===== src/rtl/vp_pkg.sv =====
// Shared widths, bank-select encoding and pass-through field layout for the
// vector pipeline register-read stage.
package vp_pkg;

    localparam int SW   = 21;
    localparam int VW   = 192;
    localparam int NREG = 16;
    localparam int AW   = 4;

    localparam int WB_WE_BIT = 0;

    typedef enum logic {
        BANK_SCALAR = 1'b0,
        BANK_VECTOR = 1'b1
    } bank_e;

    typedef struct packed {
        logic [AW-1:0] dest;
        logic          dest_type;
        logic [1:0]    wb;
    } rr_fields_t;

    function automatic logic bank_is_vector(input logic bank);
        return (bank == BANK_VECTOR);
    endfunction

endpackage


===== src/rtl/rr_scoreboard.sv =====
// Pending-write scoreboard for the scalar and vector banks: one bit per register,
// a set port, a clear port and a three-register hazard query.
module rr_scoreboard
#(
    parameter int NREG = vp_pkg::NREG,
    parameter int AW   = vp_pkg::AW
)
(
    input  logic              clk,
    input  logic              rst,
    input  logic              set_en,
    input  logic              set_type,
    input  logic [AW-1:0]     set_reg,
    input  logic              clr_en,
    input  logic              clr_type,
    input  logic [AW-1:0]     clr_reg,
    input  logic              q1_type,
    input  logic [AW-1:0]     q1_reg,
    input  logic              q2_type,
    input  logic [AW-1:0]     q2_reg,
    input  logic              q3_en,
    input  logic              q3_type,
    input  logic [AW-1:0]     q3_reg,
    output logic [2*NREG-1:0] busy,
    output logic              hazard
);
    import vp_pkg::*;

    localparam int NB = 2 * NREG;

    logic [NB-1:0] busy_q;
    logic [NB-1:0] busy_d;
    logic [NB-1:0] set_mask_s;
    logic [NB-1:0] clr_mask_s;
    logic [NB-1:0] live_s;
    logic          hit1_s;
    logic          hit2_s;
    logic          hit3_s;

    // Scalar bank occupies the low half of the flat vector, vector bank the high half.
    function automatic logic [NB-1:0] reg_mask(input logic en, input logic bank,
                                               input logic [AW-1:0] regno);
        logic [NB-1:0] m;
        int            idx;
        m = {NB{1'b0}};
        if (bank_is_vector(bank)) begin
            idx = NREG + int'(regno);
        end else begin
            idx = int'(regno);
        end
        if (en) begin
            m = {{(NB-1){1'b0}}, 1'b1} << idx;
        end else begin
            m = {NB{1'b0}};
        end
        return m;
    endfunction

    // A writeback landing this cycle already releases its register for the query.
    always_comb begin
        set_mask_s = reg_mask(set_en, set_type, set_reg);
        clr_mask_s = reg_mask(clr_en, clr_type, clr_reg);
        live_s     = busy_q & ~clr_mask_s;
        hit1_s     = |(live_s & reg_mask(1'b1, q1_type, q1_reg));
        hit2_s     = |(live_s & reg_mask(1'b1, q2_type, q2_reg));
        hit3_s     = |(live_s & reg_mask(q3_en, q3_type, q3_reg));
        hazard     = hit1_s | hit2_s | hit3_s;
        busy_d     = live_s | set_mask_s;
    end

    // Pending bits; the set is applied after the clear so a same-cycle set wins.
    always_ff @(posedge clk or posedge rst) begin
        if (rst) begin
            busy_q <= {NB{1'b0}};
        end else begin
            busy_q <= busy_d;
        end
    end

    assign busy = busy_q;

endmodule


===== src/rtl/reg_read_stage.sv =====
// Register-read pipeline stage: hazard-gated accept, writeback forwarding into the
// operands, and a single registered output slot with a valid/ready handshake.
module reg_read_stage
#(
    parameter int SW   = vp_pkg::SW,
    parameter int VW   = vp_pkg::VW,
    parameter int NREG = vp_pkg::NREG
)
(
    input  logic                       clk,
    input  logic                       rst,
    input  logic                       in_valid,
    output logic                       in_ready,
    input  logic [$clog2(NREG)-1:0]    in_src1,
    input  logic [$clog2(NREG)-1:0]    in_src2,
    input  logic [$clog2(NREG)-1:0]    in_dest,
    input  logic                       in_src1Type,
    input  logic                       in_src2Type,
    input  logic                       in_destType,
    input  logic [1:0]                 in_wb,
    output logic [$clog2(NREG)-1:0]    rd1_addr,
    output logic [$clog2(NREG)-1:0]    rd2_addr,
    input  logic [SW-1:0]              r1e,
    input  logic [SW-1:0]              r2e,
    input  logic [VW-1:0]              r1v,
    input  logic [VW-1:0]              r2v,
    input  logic                       wb_we,
    input  logic [$clog2(NREG)-1:0]    wb_dest,
    input  logic                       wb_destType,
    input  logic [SW-1:0]              wbEscalar,
    input  logic [VW-1:0]              wbVector,
    output logic                       out_valid,
    input  logic                       out_ready,
    output logic [VW-1:0]              out_opA,
    output logic [VW-1:0]              out_opB,
    output logic [$clog2(NREG)-1:0]    out_dest,
    output logic                       out_destType,
    output logic [1:0]                 out_wb,
    output logic [2*NREG-1:0]          sb_busy
);
    import vp_pkg::*;

    localparam int RAW = $clog2(NREG);

    logic          hazard_s;
    logic          in_ready_s;
    logic          accept_s;
    logic          set_en_s;
    logic          fwd1_s;
    logic          fwd2_s;
    logic [VW-1:0] opa_s;
    logic [VW-1:0] opb_s;

    logic          out_valid_q;
    logic          out_valid_d;
    logic [VW-1:0] opa_q;
    logic [VW-1:0] opa_d;
    logic [VW-1:0] opb_q;
    logic [VW-1:0] opb_d;
    rr_fields_t    fields_q;
    rr_fields_t    fields_d;

    function automatic logic [VW-1:0] pick_operand(input logic fwd, input logic bank,
                                                   input logic [SW-1:0] rf_s,
                                                   input logic [VW-1:0] rf_v,
                                                   input logic [SW-1:0] wb_s,
                                                   input logic [VW-1:0] wb_v);
        logic [VW-1:0] v;
        v = {VW{1'b0}};
        if (bank_is_vector(bank)) begin
            if (fwd) begin
                v = wb_v;
            end else begin
                v = rf_v;
            end
        end else begin
            if (fwd) begin
                v = {{(VW-SW){1'b0}}, wb_s};
            end else begin
                v = {{(VW-SW){1'b0}}, rf_s};
            end
        end
        return v;
    endfunction

    rr_scoreboard #(
        .NREG (NREG),
        .AW   (RAW)
    ) u_sb (
        .clk      (clk),
        .rst      (rst),
        .set_en   (set_en_s),
        .set_type (in_destType),
        .set_reg  (in_dest),
        .clr_en   (wb_we),
        .clr_type (wb_destType),
        .clr_reg  (wb_dest),
        .q1_type  (in_src1Type),
        .q1_reg   (in_src1),
        .q2_type  (in_src2Type),
        .q2_reg   (in_src2),
        .q3_en    (in_wb[WB_WE_BIT]),
        .q3_type  (in_destType),
        .q3_reg   (in_dest),
        .busy     (sb_busy),
        .hazard   (hazard_s)
    );

    // Handshake: the output slot frees up in the same cycle it is drained.
    always_comb begin
        in_ready_s = !hazard_s && (!out_valid_q || out_ready);
        accept_s   = in_valid && in_ready_s;
        set_en_s   = accept_s && in_wb[WB_WE_BIT];
    end

    // Operand selection with bypass of the writeback that lands this cycle.
    always_comb begin
        fwd1_s = wb_we && (wb_dest == in_src1) && (wb_destType == in_src1Type);
        fwd2_s = wb_we && (wb_dest == in_src2) && (wb_destType == in_src2Type);
        opa_s  = pick_operand(fwd1_s, in_src1Type, r1e, r1v, wbEscalar, wbVector);
        opb_s  = pick_operand(fwd2_s, in_src2Type, r2e, r2v, wbEscalar, wbVector);
    end

    // Next state of the output slot; data only moves on accept.
    always_comb begin
        out_valid_d = out_valid_q;
        opa_d       = opa_q;
        opb_d       = opb_q;
        fields_d    = fields_q;
        if (accept_s) begin
            out_valid_d        = 1'b1;
            opa_d              = opa_s;
            opb_d              = opb_s;
            fields_d.dest      = in_dest;
            fields_d.dest_type = in_destType;
            fields_d.wb        = in_wb;
        end else if (out_ready) begin
            out_valid_d = 1'b0;
        end else begin
            out_valid_d = out_valid_q;
        end
    end

    // Output register; reset drops any held instruction.
    always_ff @(posedge clk or posedge rst) begin
        if (rst) begin
            out_valid_q <= 1'b0;
            opa_q       <= {VW{1'b0}};
            opb_q       <= {VW{1'b0}};
            fields_q    <= '{dest: {AW{1'b0}}, dest_type: 1'b0, wb: 2'b00};
        end else begin
            out_valid_q <= out_valid_d;
            opa_q       <= opa_d;
            opb_q       <= opb_d;
            fields_q    <= fields_d;
        end
    end

    assign in_ready     = in_ready_s;
    assign rd1_addr     = in_src1;
    assign rd2_addr     = in_src2;
    assign out_valid    = out_valid_q;
    assign out_opA      = opa_q;
    assign out_opB      = opb_q;
    assign out_dest     = fields_q.dest;
    assign out_destType = fields_q.dest_type;
    assign out_wb       = fields_q.wb;

endmodule

===== config.mk =====
export PLATFORM = ihp-sg13g2
export DESIGN_NAME = reg_read_stage
export DESIGN_NICKNAME = d
export VERILOG_FILES = /design/src/rtl/vp_pkg.sv /design/src/rtl/rr_scoreboard.sv /design/src/rtl/reg_read_stage.sv
export SDC_FILE = /design/constraint.sdc
export NUM_CORES = 1
export LEC_CHECK = 0
export ABC_AREA = 1
export BUFFER_PORTS_ARGS = -buffer_cell sg13g2_buf_1
export CORE_MARGIN = 24
export CORE_UTILIZATION = 25
export DETAILED_ROUTE_END_ITERATION = 16
export MAX_ROUTING_LAYER = Metal4
export SLEW_MARGIN = 5
export SYNTH_ARGS = -nofsm -noshare
export SYNTH_HDL_FRONTEND = slang
export SYNTH_SLANG_ARGS = --single-unit

===== constraint.sdc =====
create_clock -name clk -period 9.3 [get_ports clk]
set_input_delay 0 -clock clk [delete_from_list [all_inputs] [get_ports clk]]
set_output_delay 0 -clock clk [all_outputs]
set_load 0.1 [all_outputs]

==> results.yml, run 1 <==
clock_network:
  cts_tree: "done"
  postCtsSetupBuffers: 0
  clock-sinks: 424
  clockBufferDepth: 3
  htree_levels: 3
  clk_pin_slew_ns: 0.03
  root_buffer: "buf_16"
  insertion_delay_ns: 0.32
  numCtsBuffers: 62
timing:
  tns_ns: 0
  slew_headroom: 0.748
  drv_fanout: 0
  fin_crit_ns: 3.29
  setup_ws_ns: 6.01
  slew_violations: 0
  tightest_slew_ns: 0.631
  finClkSkew_ns: 0.0109
  finalSetupViolCount: 0
  hold_viol: 0
  fin_crit_sh: 0.354
  fmax_ghz: 0.304
  rsz0062_at_grt: "no"
cells_and_area:
  final_nets: 5967
  final_cells: 5325
  finish.utilization: 0.378
  syn_to_final_growth_pct: 49.0
  drive_gt1_frac: 0.0245
worst_setup_path:
  critical_path_buf_inv_count: 11
  critPathKind: "input port to flop"
  slowest_stage: "dlygate4sd3_1"
  cp.arrival_ns: 3.47
  cpMostUsedCell: "buf_1"
  crit_family: "buffers and inverters"
  cp-start-kind: "input port"
  cp.required_ns: 9.48
  crit_fanout: 8
  cpPeakStageDelay_ns: 0.39
  end_kind: "flop"
yosys:
  synth-seq-cells: 424
  synth_most_common_cell: "o21ai_1"
  synth_fp_nets: 3902
  synth_top_area_cell: "dfrbpq_1"
  ys.flop_type: "dfrbpq_1"
  synth_area_leaders: "dfrbpq_1 (45%), o21ai_1 (15%), nand2_1 (8.4%), nor2b_1 (6.9%), nor2_1 (6.1%)"
  synth_common_cells: "o21ai_1 (779), nand2_1 (532), dfrbpq_1 (424)"
  ys_warn_count: 1
  yosys.area.top_type_share: 0.451
  synth_seq_area_share: 0.451
  synth.avg_cell_area_um2: 14.2
  syn_inst: 3236
  syn_area_um2: 46000
  synth.distinct_cells: 29
pwr:
  peakVddDrop_uv: 4590
  power_density_nw_per_um2: 103
  p_leak_nw: 7570
placement:
  gp_congestion: 0.874
  hpwl_um: 180000
  portBuffers: 1098
  pre_cts_ws_ns: 6.06
  dp.cells: 4483
routing:
  post_drt_wl_per_cell_um: 41.8
  route.detailed.drc: 0
  ant_nets: 0
  vias: 33559
  via_per_inst: 6.30
  wl_um: 222000
  firstDrtPassIters: 5
  drt_iter0_markers: 3234
grt:
  grt_pass1_vias: 31998
  grt_usage: 0.167
  antenna_found_initial: 39
  grt_start_max_net_pins: 9
  grt_pass1_wl_um: 301000
  grt_overflow_total: 0
min_path:
  hold_path_class: "input port to flop"
floorplanning:
  start_util: 0.254
  fp-row-count: 112
  die_h_um: 477
  die_area_um2: 228000
  taps: 0
  fp.dieW_um: 477
  pin_count: 1099
  core-area_um2: 181000
run:
  cap_violations: 0
outcome:
  outcome: "complete, no violations"
[what timing repair did]
action                                 CTS  global route
resized for setup                        0             0
endpoints found under the hold margin  398             0
hold buffers                           754             0
[through the flow]
stage | instance area [um^2] | hold slack, ns | power (mW)
after floorplan | 46000 | 0.0994 | 4.78
after global placement | 53200 | 0.180 | 5.22
after detailed placement | 53200 | 0.191 | 5.23
after CTS | 68500 | 0.000435 | 7.04
after global routing | 68600 | 0.0120 | 7.27
final | 68600 | 0.0706 | 7.09
[cell usage in the layout (no fill, tap or decap)]
cell type and instances:
nand4_1 9, xor2_1 6, nor3_2 4, buf_16 65
a21oi_2 4, nand3b_1 2, nor2_1 387, nand3_1 138
nor2b_1 350, and2_1 5, inv_8 2, nor4_1 23
dfrbpq_1 424, nand2b_1 46, nand2_1 532, antennanp 23
inv_2 4, buf_1 1538, inv_4 1, nor2b_2 3
inv_1 71, a22oi_1 43, nand2_2 24, dlygate4sd3_1 754
o21ai_1 779, a21oi_1 43, nor3_1 22, nor2_2 23
[routing by layer]
metal	routed length, um	GRT usage	part of all wire
Metal5	0	-	0
Metal4	18600	0.0136	0.083
Metal3	97200	0.189	0.44
Metal2	107000	0.294	0.48
[logic make-up (layout without fill, tap and decap cells)]
kind of cell           after synthesis  in the layout  synth area share
flip-flops                         424            424             0.451
XOR/XNOR                             6              6           0.00189
AO/OA/AOI/OAI                      869            869             0.173
buffers and inverters              369           2435            0.0965
other                                0             23                 0
AND/OR/NAND/NOR                   1568           1568             0.277
[power breakdown]
group | internal, mW | switching [mW]
combinational | 0.509 | 1.85
sequential | 2.95 | 0.162
clock | 1.02 | 0.601
total | 4.47 | 2.62
[flip-flops by register name, indices dropped and copies added (netlist names)]
| signal | count |
|---|---|
| out_destType | 1 |
| out_wb | 2 |
| out_opB | 192 |
| out_dest | 4 |
| out_opA | 192 |
| u_sb.busy | 32 |
| out_valid | 1 |
[layout make-up]
type,instances,area [um^2]
fill,11394,113000
multi-input combinational,2443,20800
timing repair buffer,2292,23500
inverter,78,463
sequential,424,20800
antenna,23,125
clock buffer,65,2950
[path summary, 6_finish.rpt]
check / slack [ns] / depth (start not counted) / from / endpoint
worst min register to register: 0.29 / 2 / out_opB[53]$_DFFE_PP0P_ / out_opB[53]$_DFFE_PP0P_
worst max register to register: 6.51 / 19 / u_sb.busy[30]$_DFF_PP0_ / out_opA[44]$_DFFE_PP0P_
min in group asynchronous: 0.14 / 2 / rst / out_opB[160]$_DFFE_PP0P_
max in group asynchronous: 7.55 / 8 / rst / out_opB[111]$_DFFE_PP0P_
worst max-delay path: 6.01 / 25 / in_dest[3] / out_opA[44]$_DFFE_PP0P_
worst min-delay path: 0.07 / 5 / wbVector[120] / out_opA[120]$_DFFE_PP0P_
[worst register-to-register path, stage by stage, from the launching register on]
cell	delay, ns
dfrbpq_1	0.20
inv_1	0.08
a21oi_2	0.14
nand2_1	0.08
o21ai_1	0.05
nor2_1	0.05
nand3_1	0.04
nand2_1	0.09
nand2_2	0.06
nor2_2	0.05
nand2_2	0.08
buf_1	0.26
buf_1	0.35
buf_1	0.24
buf_1	0.18
buf_1	0.19
buf_1	0.18
buf_1	0.20
nand2_1	0.10
o21ai_1	0.06
Note: power is estimated with default switching activity, not from simulation.
==> run 2: changes to the inputs <==
- clock period: 9.3 -> 3.1 ns (I/O delays scaled with it)
==> results.yml, run 2 (synthesis results as in run 1) <==
clock_network:
  htree_levels: 3
  root_buffer: "buf_16"
  clk_pin_slew_ns: 0.03
  cts-resized-gates: 0
  clockBufferDepth: 3
  cts_tree: "done"
  insertion_delay_ns: 0.31
  postCtsSetupBuffers: 0
  clock-sinks: 424
  numCtsBuffers: 62
cells_and_area:
  final_area_um2: 69100
  layout_commonest_cell: "buf_1"
  drive_gt1_frac: 0.0301
  final_cells: 5375
  final_cell_mix: "buf_1 (1553), o21ai_1 (779), dlygate4sd3_1 (750), nand2_1 (532), dfrbpq_1 (424)"
  syn_to_final_growth_pct: 50.1
  final_nets: 6008
  n_fill_cell: 11389
placement:
  postPlaceCellArea_um2: 53700
  gp_congestion: 0.883
  dp.cells: 4528
  portBuffers: 1098
  pre_cts_ws_ns: 0.428
  hpwl_um: 181000
pwr:
  p_sw_frac: 0.368
  p_comb_frac: 0.333
  peakVddDrop_uv: 8380
  switching_power_mw: 7.81
  power_density_nw_per_um2: 308
  seqPwrFrac: 0.439
  p_leak_nw: 7540
  internal_power_mw: 13.4
  power_frac_clock: 0.228
floorplanning:
  fp.dieW_um: 477
  core-area_um2: 181000
  die_area_um2: 228000
  fp-row-count: 112
  taps: 0
  die_h_um: 477
  start_util: 0.254
  pin_count: 1099
worst_setup_path:
  crit_family: "buffers and inverters"
  cp-start-kind: "input port"
  cp.arrival_ns: 2.78
  end_kind: "flop"
  crit_fanout: 8
  slowest_stage: "dlygate4sd3_1"
  critPathKind: "input port to flop"
  cpPeakStageDelay_ns: 0.40
  cp.required_ns: 3.28
  cpMostUsedCell: "buf_1"
  critical_path_buf_inv_count: 8
  critical_path.cell_chain: "buf_1, buf_1, xor2_1, nor3_1, nand2_1, buf_2, buf_1, buf_1, buf_1, nand2_1, o21ai_1, dlygate4sd3_1, a22oi_1, dlygate4sd3_1, o21ai_1"
grt:
  grt_usage: 0.167
  grt_overflow_total: 0
  antenna_found_initial: 47
  grt_start_max_net_pins: 9
  grt_pass1_wl_um: 303000
  grt_pass1_vias: 32366
timing:
  fmax_ghz: 0.384
  tns_ns: 0
  fin_crit_ns: 2.60
  slew_headroom: 0.744
  tightest_slew_ns: 0.641
  setup_ws_ns: 0.498
  rsz0062_at_grt: "no"
  finClkSkew_ns: 0.00974
  finalSetupViolCount: 0
  hold_viol: 0
  hold_ws_ns: 0.0659
  drv_fanout: 0
  slew_violations: 0
  fin_crit_sh: 0.839
routing:
  route.detailed.drc: 0
  via_per_inst: 6.22
  firstDrtPassIters: 5
  ant_nets: 0
  wl_um: 223000
  vias: 33454
  post_drt_wl_per_cell_um: 41.5
  drt_iter0_markers: 3315
min_path:
  hold_path_class: "input port to flop"
outcome:
  outcome: "complete, no violations"
run:
  cap_violations: 0
[run 2: path summary, 6_finish.rpt]
path / from / end / slack [ns] / depth (start not counted)
worst max-delay path: wb_dest[3] / out_opB[6]$_DFFE_PP0P_ / 0.50 / 15
worst min-delay path: r2v[178] / out_opB[178]$_DFFE_PP0P_ / 0.07 / 3
worst max register to register: u_sb.busy[14]$_DFF_PP0_ / out_opA[105]$_DFFE_PP0P_ / 1.02 / 16
worst min register to register: out_opB[166]$_DFFE_PP0P_ / out_opB[166]$_DFFE_PP0P_ / 0.28 / 2
max in group asynchronous: rst / out_opB[53]$_DFFE_PP0P_ / 2.04 / 6
min in group asynchronous: rst / out_opA[168]$_DFFE_PP0P_ / 0.15 / 3
[run 2: layout make-up]
| type | count | area (um^2) | area share |
|---|---|---|---|
| Antenna cell | 32 | 174 | 0.00252 |
| Clock buffer | 65 | 2950 | 0.0427 |
| Inverter | 78 | 468 | 0.00678 |
| Multi-Input combinational cell | 2443 | 20800 | 0.301 |
| Sequential cell | 424 | 20800 | 0.301 |
| Timing Repair Buffer | 2333 | 23900 | 0.346 |
[run 2: routing by layer]
metal | part of all wire | wire, um | track usage
Metal5 | 0 | 0 | -
Metal3 | 0.45 | 100000 | 0.195
Metal2 | 0.48 | 107000 | 0.290
Metal4 | 0.074 | 16500 | 0.0117
[run 2: worst reg2reg max path: stages (launching register included)]
cell and delay [ns]:
dfrbpq_1 0.17, inv_1 0.07, a21oi_2 0.07, nand2_1 0.06, nand2_1 0.05, nor2_1 0.08, nand2_1 0.08, nor2_2 0.08
nand2_2 0.06, nand2_2 0.04, nand2_2 0.06, nor2_2 0.07, nand2_2 0.35, buf_8 0.21, buf_1 0.15, buf_1 0.20
o21ai_1 0.15
[run 2: power groups by stage]
stage	logic (mW)	registers (mW)	clock network [mW]
after global placement	6.33	9.33	0
final	7.09	9.32	4.84
after global routing	7.37	9.39	5.04
after floorplan	1.29	12.9	0
after CTS	7.00	9.30	4.83
after detailed placement	6.36	9.34	0
[run 2: stage by stage]
step | total power [mW] | util
after floorplan | 14.2 | -
after global routing | 21.8 | 0.381
after global placement | 15.7 | 0.296
after CTS | 21.1 | 0.380
after detailed placement | 15.7 | 0.296
final | 21.3 | 0.381
[run 2: repair_timing]
action | 4_1_cts | 5_1_grt
setup endpoints to repair | 0 | 0
hold buffers | 750 | 0
endpoints found under the hold margin | 391 | 0
